[config.mk]
export PLATFORM = ihp-sg13g2
export DESIGN_NAME = vram_arbiter
export DESIGN_NICKNAME = d
export VERILOG_FILES = /design/src/rtl/spectrum_pkg.sv /design/src/rtl/vram_arbiter.sv
export SDC_FILE = /design/constraint.sdc
export NUM_CORES = 1
export LEC_CHECK = 0
export CAP_MARGIN = 15
export CORE_MARGIN = 20
export CORE_UTILIZATION = 65
export CTS_CLUSTER_SIZE = 5
export DETAILED_ROUTE_END_ITERATION = 10
export DONT_BUFFER_PORTS = 1
export GPL_TIMING_DRIVEN = 0
export PLACE_DENSITY = 0.82
export SETUP_SLACK_MARGIN = 0.3
export SYNTH_ARGS = -nofsm -noshare
export SYNTH_HDL_FRONTEND = slang
export SYNTH_SLANG_ARGS = --single-unit
export TNS_END_PERCENT = 1
[constraint.sdc]
create_clock -name clk -period 2.5 [get_ports clk]
set_input_delay 0 -clock clk [delete_from_list [all_inputs] [get_ports clk]]
set_output_delay 0 -clock clk [all_outputs]
set_load 0.005 [all_outputs]
[src/rtl/spectrum_pkg.sv]
// Shared types for the spectrum-clock screen RAM arbiter.
// Latency: n/a (types and defaults only).
// Backpressure: n/a.
package spectrum_pkg;

    localparam int ADDR_W_DEF = 13;
    localparam int DATA_W_DEF = 8;

    // Who issued the RAM access whose read data returns this cycle
    typedef enum logic [1:0] {
        OWN_NONE = 2'd0,
        OWN_CPU  = 2'd1,
        OWN_VID  = 2'd2
    } owner_e;

    // CPU request handshake state
    typedef enum logic [1:0] {
        C_IDLE = 2'd0,
        C_PEND = 2'd1,
        C_BUSY = 2'd2,
        C_DONE = 2'd3
    } cpu_state_e;

endpackage

[src/rtl/vram_arbiter.sv]
// Arbitrates one single-port 8K x 8 screen RAM between Z80 (cpu_*) and display fetch (vid_*).
// Latency: grant cycle N drives the RAM; cpu_ack / vid_valid and read data appear in N+1.
// Backpressure: video wins unless it has taken MAX_VID_STREAK grants while the CPU waits; CPU stalls via cpu_wait_n.
// Ports: clk/reset; CPU req/we/addr/wdata -> rdata/ack/wait_n; video req/addr -> gnt/rdata/valid;
//        RAM ce/we/addr/wdata -> rdata (registered read, data one cycle after ce).
module vram_arbiter
    import spectrum_pkg::*;
#(
    parameter int ADDR_W         = ADDR_W_DEF,
    parameter int DATA_W         = DATA_W_DEF,
    parameter int MAX_VID_STREAK = 4
) (
    input  logic              clk,
    input  logic              reset,
    input  logic              cpu_req,
    input  logic              cpu_we,
    input  logic [ADDR_W-1:0] cpu_addr,
    input  logic [DATA_W-1:0] cpu_wdata,
    output logic [DATA_W-1:0] cpu_rdata,
    output logic              cpu_ack,
    output logic              cpu_wait_n,
    input  logic              vid_req,
    input  logic [ADDR_W-1:0] vid_addr,
    output logic              vid_gnt,
    output logic [DATA_W-1:0] vid_rdata,
    output logic              vid_valid,
    output logic              mem_ce,
    output logic              mem_we,
    output logic [ADDR_W-1:0] mem_addr,
    output logic [DATA_W-1:0] mem_wdata,
    input  logic [DATA_W-1:0] mem_rdata
);

    localparam int STREAK_W = (MAX_VID_STREAK < 2) ? 1 : $clog2(MAX_VID_STREAK + 1);
    localparam logic [STREAK_W-1:0] STREAK_MAX = STREAK_W'(MAX_VID_STREAK);

    cpu_state_e          state_q, state_d;
    logic [STREAK_W-1:0] streak_q, streak_d;
    owner_e              own_q, own_d;
    logic                rd_q, rd_d;
    logic [DATA_W-1:0]   cpu_rdata_q;
    logic [DATA_W-1:0]   vid_rdata_q;

    logic cpu_pending;
    logic cpu_grant;

    // Arbitration and RAM drive. Reset gates every grant so a request
    // present during reset never reaches the RAM.
    always_comb begin
        // Requiring cpu_req here makes a dropped request in C_PEND fall
        // back to idle without touching the RAM.
        cpu_pending = ~reset & cpu_req & ((state_q == C_IDLE) | (state_q == C_PEND));
        cpu_grant   = cpu_pending & (~vid_req | (streak_q == STREAK_MAX));
        vid_gnt     = ~reset & vid_req & ~cpu_grant;

        mem_ce    = cpu_grant | vid_gnt;
        mem_we    = cpu_grant & cpu_we;
        mem_addr  = cpu_grant ? cpu_addr : vid_addr;
        mem_wdata = cpu_wdata;

        cpu_wait_n = ~(cpu_pending | (~reset & (state_q == C_BUSY)));

        cpu_ack   = ~reset & (own_q == OWN_CPU);
        vid_valid = ~reset & (own_q == OWN_VID);

        // Read data bypasses the hold register in the return cycle so it
        // lines up with ack/valid; otherwise the last value is held.
        if (reset) begin
            cpu_rdata = '0;
            vid_rdata = '0;
        end else begin
            cpu_rdata = (cpu_ack & rd_q) ? mem_rdata : cpu_rdata_q;
            vid_rdata = vid_valid ? mem_rdata : vid_rdata_q;
        end
    end

    // CPU FSM, streak counter and owner pipe next state
    always_comb begin
        state_d  = state_q;
        streak_d = streak_q;
        own_d    = OWN_NONE;
        rd_d     = 1'b0;

        case (state_q)
            C_IDLE: begin
                if (cpu_grant)    state_d = C_BUSY;
                else if (cpu_req) state_d = C_PEND;
            end
            C_PEND: begin
                if (cpu_grant)     state_d = C_BUSY;
                else if (!cpu_req) state_d = C_IDLE;
            end
            C_BUSY:  state_d = C_DONE;
            // Hold here until the Z80 releases rd/wr so one bus cycle
            // yields exactly one RAM access.
            C_DONE: begin
                if (!cpu_req) state_d = C_IDLE;
            end
            default: state_d = C_IDLE;
        endcase

        if (!cpu_pending || cpu_grant) begin
            streak_d = '0;
        end else if (vid_gnt && (streak_q != STREAK_MAX)) begin
            streak_d = streak_q + 1'b1;
        end

        if (cpu_grant) begin
            own_d = OWN_CPU;
            rd_d  = ~cpu_we;
        end else if (vid_gnt) begin
            own_d = OWN_VID;
        end
    end

    always_ff @(posedge clk) begin
        if (reset) begin
            state_q     <= C_IDLE;
            streak_q    <= '0;
            own_q       <= OWN_NONE;
            rd_q        <= 1'b0;
            cpu_rdata_q <= '0;
            vid_rdata_q <= '0;
        end else begin
            state_q     <= state_d;
            streak_q    <= streak_d;
            own_q       <= own_d;
            rd_q        <= rd_d;
            cpu_rdata_q <= cpu_rdata;
            vid_rdata_q <= vid_rdata;
        end
    end

endmodule

Word-level counts from Yosys, hierarchy flattened
Cells that the tools add are included.

Bits in registers: 24. Bits of input ports: 47. Output and inout port bits: 43. Word-level logic and storage cells: 54.

Add/subtract/negate cells: 1. Eq/ne operators: 8. Mux-type cells: 12. Bitwise operators: 19. Reduce and logical (&&, ||, !) cells: 7.

Operators with widths (number): two-way mux 8 bit (4); two-way mux 13 bit (1); AND 1 bit (10); two-way mux 2 bit (5); one-hot mux 2 bit (4 select lines) (1); == test 2 bit (second input constant) (3); inequality test 3 bit (second input constant) (2); OR reduction 2 bit (3); inverter 1 bit (5); == test 2 x 1 -> 1 bit (second input constant) (2); bitwise OR 1 bit (4); adder 3 x 1 -> 3 bit (second input constant) (1); == test 3 bit (second input constant) (1); logical NOT 2 bit (1); logical AND 1 bit (1); logical NOT 1 bit (1); logical OR 1 bit (1); two-way mux 1 bit (1).

Longest topological paths before layout
Gate-level depths: netlist of the first run.

Word-level depth: 8. Depth in mapped cells: 6. Gate-level depth less buffers: 4.

Worst setup path before layout of the first run
OpenSTA, ideal clock, no wires.

Path type: register to register. Start: register streak_q[1]. End: register rd_q. Setup time: 0.119 ns. Data arrival time: 0.793 ns. Required time: 2.381 ns. Path slack: 1.588 ns. Stages on the path, launching flop included: 7. Buffers on the path: 2. Clock period less this slack: 0.912 ns. Cell sequence: dfrbpq_1 nand2b_1 o21ai_1 and2_1 buf_8 buf_16 nor2b_1.

Longest elaborated chain between the ends: 5.

RTL lines: from (decl) (line vram_arbiter.sv:38) `logic [STREAK_W-1:0] streak_q, streak_d;`; from (signal assigned) (line vram_arbiter.sv:126) `streak_q <= streak_d;`; == test 3 bit (line vram_arbiter.sv:53) `cpu_grant = cpu_pending & (~vid_req | (streak_q == STREAK_MAX));`; bitwise OR 1 bit (line vram_arbiter.sv:53); AND 1 bit (line vram_arbiter.sv:53); inverter 1 bit (no source line); OR reduction 2 bit (no source line); to (signal assigned) (line vram_arbiter.sv:128) `rd_q <= rd_d;`; to (decl) (line vram_arbiter.sv:40) `logic rd_q, rd_d;`.

Every way passes these cells. A chain may end at the register's enable or synchronous reset.

Final worst setup path of the first run
Start: register streak_q[1]. End: output mem_addr[7].

Longest elaborated chain between the ends: 4.

RTL lines: == test 3 bit (line vram_arbiter.sv:53); bitwise OR 1 bit (line vram_arbiter.sv:53); AND 1 bit (line vram_arbiter.sv:53); two-way mux 13 bit (line vram_arbiter.sv:58) `mem_addr = cpu_grant ? cpu_addr : vid_addr;`; to (decl) (line vram_arbiter.sv:29) `output logic [ADDR_W-1:0] mem_addr,`.

Every way passes these cells.

==> impl_results.md, run 1 <==
- WP data required: about 2.5 ns
- Wirelength per Cell: between 30 and 40 µm
- Nets: 244
- Share of cells above drive strength 1: 0.0974
- Pins over their fanout limit: 0
- Tot GR Track Use: 0.0810
- Clock-pin slew on the worst setup and hold paths: around 0.06 ns
- Mapped Area: about 2600 µm²
- Clock Tree Buf Depth: 2
- Worst-Skew Late Latency: 0.19 ns
- PnR worst setup slack: 0.808 ns
- Vias post-DR: 1126
- Global route overflow: 0
- CTS tree: done
- Most frequent cells in the layout: dfrbpq_1 (24), tiehi (24), mux2_1 (21), nand2_1 (20)
- Shortest period the worst path allows: 1.69 ns
- Final WL: ~6.3 mm
- # Taps: 0
- Post-place setup slack: 1.26 ns
- Fin. Hold Viols: 0
- CP Cell Sequence: nand2b_1 > o21ai_1 > and2_1 > buf_8 > buf_1 > buf_16 > buf_1 > mux2_1
- VDD IR-drop max: 2.49 mV
- Post-DP Area: 2790 µm²
- CTS Buf Count: 5
- Top cells by area, synth: dfrbpq_1 (46%), mux2_1 (15%), a21oi_1 (6.7%), mux2_2 (6.2%), nand2_1 (5.6%)
- Hold_ws: between 0.06 and 0.07 ns
- CP Max Fanout: 8
- Number of global-route vias before repair: ~1200
- DRT Pass-1 Iters: 4
- Initial DRC count: 100
- Register area share after synthesis: 0.458
- Die Ht: 103 µm
- First-pass GRT wire length: slightly below 9 mm
- Max Transition Viols Final: 0
- Post-synthesis cell count: roughly 150
- Syn avg cell area: ~17 µm²
- Clk_skew: approximately 0.0074 ns
- Final setup violation count: 0
- Die ar.: roughly 11000 µm²
- Slew headroom: 0.879
- DRC Markers: 0
- H-tree depth: 2
- Fmax: roughly 0.6 GHz
- Pwr Density: 237 nW/µm²
- Site Rows: 15
- Post-CTS Setup Inserts: 0
- Status: complete, no violations
- Layout area overhead: 18.1%
- Yosys warnings: 1
- Class of the worst hold path: in2out
- Netlist cell types: 23
- Initial antenna violation count: 0
- LEAKAGE: between 50 and 60 nW
- I/O pins: 90
- Buf/Inv on CP: 4
- IO Port Bufs: 0
- Initial Util: 0.726
- Antenna viol nets, final: 0
- CP arrival: approximately 1.7 ns
- Worst Setup Start Kind: register
- Cell taking the most area after synthesis: dfrbpq_1
- Worst-margin pin slew: about 0.3 ns
- Seq cells post-synth: 24
- Die X: between 100 and 150 µm
- CP top delay family: buffers and inverters
- Largest net degree at the start of global routing: 10
- Placer Congestion: ~0.65
- CP max stage delay: about 0.23 ns
- Via density: around 5.8
- Clock sinks: 24
- Max Cap Violations: 0
- Area share of the largest cell type after synthesis: 0.458
- HPWL after DPL: ~5.2 mm
- CTS root buf: buf_2
- Antenna Cells: 0
- CP most frequent cell: buf_1
- CP max-delay cell: mux2_1
- Crit share post-route: 0.677
- Setup CP Type: reg2out
- Core Box Area: approximately 3500 µm²
- # resized after CTS: 0
- Crit. End Element: output pin
- Final non-filler cell area: between 3000 and 4000 µm²
- RSZ-0062 raised after global routing: false
- Fin Setup TNS: 0 ns
==> cell families after synthesis <==
group	Yosys count	share of synthesized area
and+or+nand+nor	48	0.157
muxes	29	0.210
AOI/OAI and AO/OA	24	0.0862
DFF	24	0.458
buffers and inverters	20	0.0798
xor gates and xnor gates	1	0.00565
other	1	0.00282
==> worst reg2reg max path: cells and delay by family (launching register included) <==
| family | cells | stage delay, ns |
|---|---|---|
| buffers and inverters | 4 | 0.61 |
| AND/OR/NAND/NOR | 3 | 0.41 |
| AO/OA/AOI/OAI | 1 | 0.20 |
| flip-flops | 1 | 0.21 |
==> flip-flops by register name (all words and copies together) (netlist names) <==
register / count
vid_rdata_q: 8
rd_q: 1
state_q: 2
streak_q: 3
own_q: 2
cpu_rdata_q: 8
==> final timing paths <==
check	cells past startpoint	to	slack [ns]	from
setup / recovery	8	mem_addr[7]	0.81	streak_q[1]
setup reg to reg	8	rd_q	0.96	streak_q[1]
hold reg to reg	2	vid_rdata_q[5]	0.32	vid_rdata_q[5]
hold / removal	1	mem_wdata[7]	0.06	cpu_wdata[7]
==> metrics by stage <==
| stage | cells | power, mW | utilization |
|---|---|---|---|
| 4_1_cts | 193 | 0.721 | 0.851 |
| 3_5_place_dp | 177 | 0.603 | 0.788 |
| 6_report | 195 | 0.720 | 0.858 |
| 2_1_floorplan | 170 | 0.588 | - |
| 5_1_grt | 195 | 0.741 | 0.858 |
| 3_3_place_gp | 170 | 0.598 | 0.773 |
==> synthesized netlist by cell type <==
cell type,number
o21ai_1,4
nor2b_1,13
nand2b_1,3
dfrbpq_1,24
nand2_1,20
buf_4,2
inv_1,5
and2_1,2
mux2_1,21
nor3_1,3
nand3_1,1
buf_8,1
tiehi,1
mux2_2,8
buf_1,11
nor2_1,3
a21oi_1,19
nor3_2,1
nand2_2,1
a21o_1,1
nor4_1,1
buf_16,1
xnor2_1,1
==> layer usage <==
layer	GRT usage	vias up	share of wire	wire length (µm)
Metal2	0.208	523	0.53	3350
Metal5	0	-	0	0
Metal4	0	0	0.019	122
Metal3	0.126	23	0.45	2850
Metal1	-	580	-	-
==> layout make-up <==
type | count | area [µm²]
plain buffers | 15 | 178
clock buffers | 5 | 45.4
fillers | 122 | 503
inverters | 5 | 27.2
multi-input cells | 102 | 1180
flip-flops and latches | 24 | 1180
tie cells | 24 | 174
repair buffers | 20 | 254
==> where the power goes <==
part	internal (mW)	switching (mW)
Combinational	0.0377	0.0397
Sequential	0.528	0.00299
Clock	0.0400	0.0713
Total	0.606	0.114
==> timing repair <==
item | in CTS | in global routing
endpoints found under the setup margin | 0 | 0
hold buffers | 11 | 1
endpoints found under the hold margin | 22 | 2
No activity file was read; power rests on OpenSTA's default activity.
==> run 2, diff against run 1 <==
- CORE_UTILIZATION: 65 -> 62
- PLACE_DENSITY: 0.82 -> 0.79
- clock period: 2.5 -> 1.6 ns (I/O delays scaled with it)
==> run 2 against run 1 <==
Effect of this change: combinational power grew 69%; critical path type unchanged; clock skew decreased by 0.0024 ns; non-clock buffer count up 10; final area increased by 5.0%; power increased by 59%.
==> impl_results.md, run 2 (synthesis gave the netlist of run 1 again) <==
- Status: complete, no violations
- Initial DRC count: 75 (-25%)
- CTS root buf: buf_2
- RSZ-0062 raised after global routing: false
- IO Port Bufs: 0 (unchanged)
- Fillers: 134 (+9.8%)
- DRC Markers: 0 (unchanged)
- Die Ht: 104 µm (+1.5%)
- Clock sinks: 24 (unchanged)
- Antenna viol nets, final: 0 (unchanged)
- Clk_skew: 0.00498 ns (-0.00243 ns)
- Top Registers: cpu_rdata_q x8, vid_rdata_q x8, streak_q x3
- I/O pins: 90 (unchanged)
- Register-to-register setup slack: 0.52 ns (-0.44 ns)
- Hold_ws: 0.0206 ns (-0.0407 ns)
- CP max stage delay: 0.21 ns (-0.02 ns)
- Clock Tree Buf Depth: 2 (unchanged)
- CP most frequent cell: buf_16
- CTS tree: done
- Initial antenna violation count: 0 (unchanged)
- Nets: 254 (+4.1%)
- Worst Setup Start Kind: register
- Reg2reg start: own_q[0]
- Multi-input gate area: 1190 µm² (+0.77%)
- Max Cap Violations: 0 (unchanged)
- Storage element area: 1180 µm² (+0.31%)
- Die ar.: 10900 µm² (+2.9%)
- Fin Setup TNS: 0 ns (unchanged)
- Final Power: 1.15 mW (+59%)
- Vias post-DR: 1175 (+4.4%)
- Core Box Area: 3860 µm² (+9.1%)
- Fmax: ~0.8 GHz
- Slew headroom: 0.871 (-0.00827)
- Hold EP: streak_q[0]
- Max Transition Viols Final: 0 (unchanged)
- Wirelength per Cell: 31.7 µm (-2.0%)
- WP data required: 1.60 ns (-0.90 ns)
- CP Cell Sequence: nand2b_1 > o21ai_1 > and2_1 > buf_8 > buf_16 > buf_16 > buf_16 > mux2_1
- Worst-Skew Late Latency: 0.20 ns (about the same)
- CTS Buf Count: 5 (unchanged)
- WHS Path Cells: 3 (+2)
- LEAKAGE: 68.6 nW (+25%)
- Fin. Hold Viols: 0 (unchanged)
- Site Rows: 16 (+1)
- Most frequent cells in the layout: buf_1 (28), tiehi (24), dfrbpq_1 (22), mux2_1 (21), nand2_1 (20)
- Clock-pin slew on the worst setup and hold paths: 0.07 ns (about the same)
- Number of global-route vias before repair: 1196 (+1.8%)
- Worst-margin pin slew: 0.324 ns (+0.0207 ns)
- H-tree depth: 2 (unchanged)
- Layout area overhead: 24.1%
- Setup CP Type: reg2out
- Largest net degree at the start of global routing: 10 (unchanged)
- Final WL: 6.51 mm (+3.0%)
- Via density: 5.73 (-0.74%)
- DRT Pass-1 Iters: 4 (unchanged)
- CP max-delay cell: dfrbpq_2
- Antenna Cells: 0 (unchanged)
- First-pass GRT wire length: 8.99 mm (+0.48%)
- Final setup violation count: 0 (unchanged)
- Pwr Density: 360 nW/µm² (+52%)
- CP Max Fanout: 8 (unchanged)
- Global route overflow: 0 (unchanged)
- HPWL after DPL: 5.09 mm (-2.9%)
- Most common cell after layout, fill and taps aside: buf_1
- Class of the worst hold path: in2reg
- Critical Path Start: streak_q[1]
- # Taps: 0 (unchanged)
- R2R depth: 6 (-2)
- Tot GR Track Use: 0.0782 (-0.00282)
- Die X: 104 µm (+1.5%)
- HP Start: vid_req
- PnR worst setup slack: 0.381 ns (-0.427 ns)
- R2R Path End: cpu_rdata_q[6]
- Share of cells above drive strength 1: 0.122 (+0.0245)
- Crit. End Element: output pin
- Pins over their fanout limit: 0 (unchanged)
- CP arrival: 1.22 ns (-0.47 ns)
- Post-place setup slack: 0.303 ns (-0.958 ns)
- Placer Congestion: 0.565 (-13%)
- Shortest period the worst path allows: 1.22 ns
- Initial Util: 0.665 (-0.0607)
- Crit share post-route: 0.762
- VDD IR-drop max: 2.57 mV (+2.8%)
[run 2: cell types whose count changed in the layout (fill, tap and decap cells not counted), sizes merged]
cell	previous run	this run
buf	28	39
dlygate4sd3	12	11
[run 2: worst max path at each step]
stage                  end  slack [ns]  cells past startpoint
2_1_floorplan         rd_q        0.69                      6
3_3_place_gp          rd_q        0.61                      6
3_5_place_dp          rd_q        0.30                      7
4_1_cts        mem_addr[8]        0.29                      7
5_1_grt        mem_addr[8]        0.28                      8
6_report       mem_addr[8]        0.38                      8
[run 2: layout make-up]
class,count,area share
sequential,24,0.370
inverter,5,0.00854
timing repair buffer,30,0.124
tie,24,0.0546
buffer,15,0.0558
multi-input combinational,102,0.373
clock buffer,5,0.0142
[run 2: metal layers]
layer / up-vias / GRT usage / wire length (µm)
Metal3: 20 / 0.123 / 2680
Metal4: 0 / 0 / 92
Metal5: - / 0 / 0
Metal1: 598 / - / -
Metal2: 557 / 0.200 / 3740
[run 2: what timing repair did]
item / 4_1_cts / 5_1_grt
setup buffers: 2 / 9
endpoints found under the hold margin: 23 / 0
resized for setup: 1 / 11
hold buffers: 11 / 0
setup endpoints to repair: 15 / 15
pin swaps: 2 / 2
[run 2: worst max-delay path: cells and delay by family (launching register included)]
family | cells | cell delay [ns]
buf+inv | 4 | 0.29
compound gates | 1 | 0.11
simple gates | 2 | 0.24
mux | 1 | 0.17
flops | 1 | 0.21
[run 2: power by group]
| part | internal, mW | switching, mW |
|---|---|---|
| combinational | 0.0669 | 0.0642 |
| sequential | 0.824 | 0.00465 |
| clock | 0.0628 | 0.125 |
[run 2: stage by stage]
| stage | area, µm² | utilization | cells |
|---|---|---|---|
| floorplan | 2740 | - | 170 |
| global placement | 2740 | 0.709 | 170 |
| detailed placement | 2790 | 0.722 | 177 |
| CTS | 3030 | 0.784 | 195 |
| global route | 3190 | 0.826 | 205 |
| finish | 3190 | 0.826 | 205 |
==> run 3, diff against run 2 <==
- ABC_AREA: default -> 1
- CORE_UTILIZATION: 62 -> 55
- PLACE_DENSITY: 0.79 -> 0.74
- clock period: 1.6 -> 1 ns (I/O delays scaled with it)
==> run 3 against run 2 <==
Effect of this change: power increased by 72%; flip-flop and latch count unchanged; highest routed layer unchanged; largest power group unchanged; the flow now finishes with violations (negative hold slack, negative setup slack); count of clock-buffer cells in the layout increased by 3; cell count increased by 21%; clock power increased by 89%; global-route usage increased by 0.12 points; sequential power increased by 60%; first-iteration DRC count increased by 8.0%; routed wire length increased by 13%; synthesized cell count increased by 22%.
==> impl_results.md, run 3 <==
- Status: finished with violations
- Failing checks: negative hold slack, negative setup slack
- Antenna viol nets, final: 0 (unchanged)
- Site Rows: 17 (+1)
- Worst Setup Start Kind: register
- Yosys warnings: 1 (unchanged)
- LEAKAGE: 78.7 nW (+15%)
- Clk_skew: 0.0176 ns (+0.0127 ns)
- Most common cell after layout, fill and taps aside: nand2_2
- Share of cells above drive strength 1: 0.323 (+0.201)
- Final Power: 1.98 mW (+72%)
- VDD IR-drop max: 6.43 mV (+150%)
- RSZ-0062 raised after global routing: true
- PnR worst setup slack: -0.0148 ns (-0.396 ns)
- Register-to-register setup slack: 0 ns (-0.52 ns)
- Final non-filler cell area: 3530 µm² (+11%)
- Seq cells post-synth: 24 (unchanged)
- Initial Util: 0.580 (-0.0856)
- Nets: 294 (+16%)
- Fmax: about 0.99 GHz
- Reg2reg start: own_q[1]
- Post-DP Area: 2730 µm² (-2.0%)
- Number of global-route vias before repair: 1309 (+9.4%)
- Fin. Hold Viols: 3 (+3)
- CTS tree: done
- Die Ht: 107 µm (+2.7%)
- Final setup violation count: 2 (+2)
- Critical Path Start: own_q[1]
- Top_reg_cell synth: dfrbpq_1
- Area share of the largest cell type after synthesis: 0.473 (+0.0154)
- Slew headroom: 0.916 (+0.0447)
- Initial DRC count: 81 (+8.0%)
- Post-synthesis cell count: 179 (+22%)
- CP arrival: 1.01 ns (-0.21 ns)
- Syn avg cell area: 13.9 µm² (-21%)
- Top cells by area, synth: dfrbpq_1 (47%), nand2_1 (12%), nand3_1 (8.0%), nand2_2 (7.0%), a21oi_1 (6.2%)
- Fin Setup TNS: -0.0198 ns (-0.0198 ns)
- CTS root buf: buf_2
- WP data required: 1.00 ns (-0.60 ns)
- Crit path to: vid_rdata[6]
- # hold bufs at CTS: 12 (+1)
- Placer Congestion: 0.525 (-7.1%)
- Non-Filler Instances: 248 (+21%)
- Layout area overhead: 42.1%
- CP Max Fanout: 8 (unchanged)
- # Taps: 0 (unchanged)
- Register area share after synthesis: 0.473 (+0.0154)
- Global route overflow: 0 (unchanged)
- Worst-margin pin slew: 0.212 ns (-0.112 ns)
- Largest net degree at the start of global routing: 9 (-1)
- Tot GR Track Use: 0.0794 (+0.00115)
- DRC Markers: 0 (unchanged)
- H-tree depth: 2 (unchanged)
- Vias post-DR: 1468 (+25%)
- Worst-Skew Late Latency: 0.21 ns (about the same)
- Class of the worst hold path: in2reg
- CTS Buf Count: 5 (unchanged)
- Pwr Density: 560 nW/µm² (+56%)
- Clock-pin slew on the worst setup and hold paths: 0.09 ns (+0.02 ns)
- Mapped Area: 2490 µm² (-3.2%)
- Core Box Area: 4290 µm² (+11%)
- Wirelength per Cell: 29.7 µm (-6.4%)
- Most frequent cells in the layout: nand2_2 (39), buf_1 (28), tiehi (24), nand3_1 (22), dfrbpq_1 (20)
- Clock sinks: 24 (unchanged)
- DRT Pass-1 Iters: 4 (unchanged)
- Max Cap Violations: 0 (unchanged)
- Shortest period the worst path allows: ~1.0 ns
- First-pass GRT wire length: 9.42 mm (+4.9%)
- Crit share post-route: 1.01
- Hold_ws: -0.0730 ns (-0.0936 ns)
- Setup CP Type: reg2out
- Top Registers: cpu_rdata_q x8, vid_rdata_q x8, streak_q x3
- Crit. End Element: output pin
- Initial antenna violation count: 0 (unchanged)
- Die X: 107 µm (+2.7%)
- Netlist cell types: 21 (-8.7%)
- Clock Tree Buf Depth: 2 (unchanged)
- I/O pins: 90 (unchanged)
- R2R Path End: vid_rdata_q[5]
- Pins over their fanout limit: 0 (unchanged)
- IO Port Bufs: 0 (unchanged)
- Via density: 5.92 (+3.3%)
- Top-count cell post-synth: nand2_1
- Die ar.: 11500 µm² (+5.5%)
- Most frequent cells after synthesis: nand2_1 (42), dfrbpq_1 (24), nand3_1 (22), a21oi_1 (17), nand2_2 (16)
- Antenna Cells: 0 (unchanged)
- HPWL after DPL: 5.20 mm (+2.3%)
- Final WL: 7.37 mm (+13%)
- Cell taking the most area after synthesis: dfrbpq_1
- Placed Cells: 211 (+19%)
- Max Transition Viols Final: 0 (unchanged)
- R2R depth: 8 (+2)
-- run 3: cell type report --
cell class / count / area [µm²]
buffer: 15 / 183
tie: 24 / 174
timing repair buffer: 38 / 599
multi-input combinational: 125 / 1230
sequential: 24 / 1180
clock buffer: 8 / 67.1
fill: 166 / 755
inverter: 14 / 98.0
-- run 3: cell families after synthesis --
family,after synthesis,share of synthesized area
flops,24,0.473
compound gates,27,0.101
buf+inv,29,0.0825
xor+xnor,2,0.0117
other cells,1,0.00292
simple gates,96,0.329
-- run 3: how the worst min path moves through the flow --
stage	to	start	slack (ns)	depth (start not counted)
after floorplan	cpu_ack	reset	0.03	1
after global placement	cpu_ack	reset	0.05	1
after detailed placement	cpu_ack	reset	0.05	1
after CTS	state_q[0]	cpu_req	-0.08	2
after global routing	state_q[0]	cpu_req	-0.07	2
final	state_q[0]	cpu_req	-0.07	2
-- run 3: per-layer routing --
layer   wire (µm)  GRT usage
Metal5          0          0
Metal4        422          0
Metal3       2810      0.113
Metal2       4140      0.218
-- run 3: where the power goes --
| part | switching (mW) | internal [mW] | total, mW |
|---|---|---|---|
| Sequential | 0.0100 | 1.32 | 1.33 |
| Combinational | 0.148 | 0.139 | 0.288 |
| Clock | 0.221 | 0.134 | 0.355 |
| Total | 0.379 | 1.60 | 1.98 |
-- run 3: repair_timing --
item / in CTS / in global routing
setup endpoints to repair: 58 / 58
endpoints found under the hold margin: 23 / 3
pin swaps: 7 / 19
resized for setup: 26 / 43
setup buffers: 12 / 5
-- run 3: worst max-delay path, cell delays in order (launching register included) --
cell,delay [ns]
dfrbpq_2,0.22
nor2b_2,0.09
buf_8,0.08
buf_8,0.08
buf_16,0.07
o21ai_1,0.18
a21oi_2,0.08
-- run 3: per-stage QoR --
stage,setup slack [ns],hold slack [ns],utilization
2_1_floorplan,0.218,0.0296,-
4_1_cts,0.00582,-0.0762,0.755
3_5_place_dp,-0.181,0.0456,0.637
5_1_grt,-0.0945,-0.0746,0.824
3_3_place_gp,0.117,0.0453,0.622
6_report,-0.0148,-0.0730,0.824
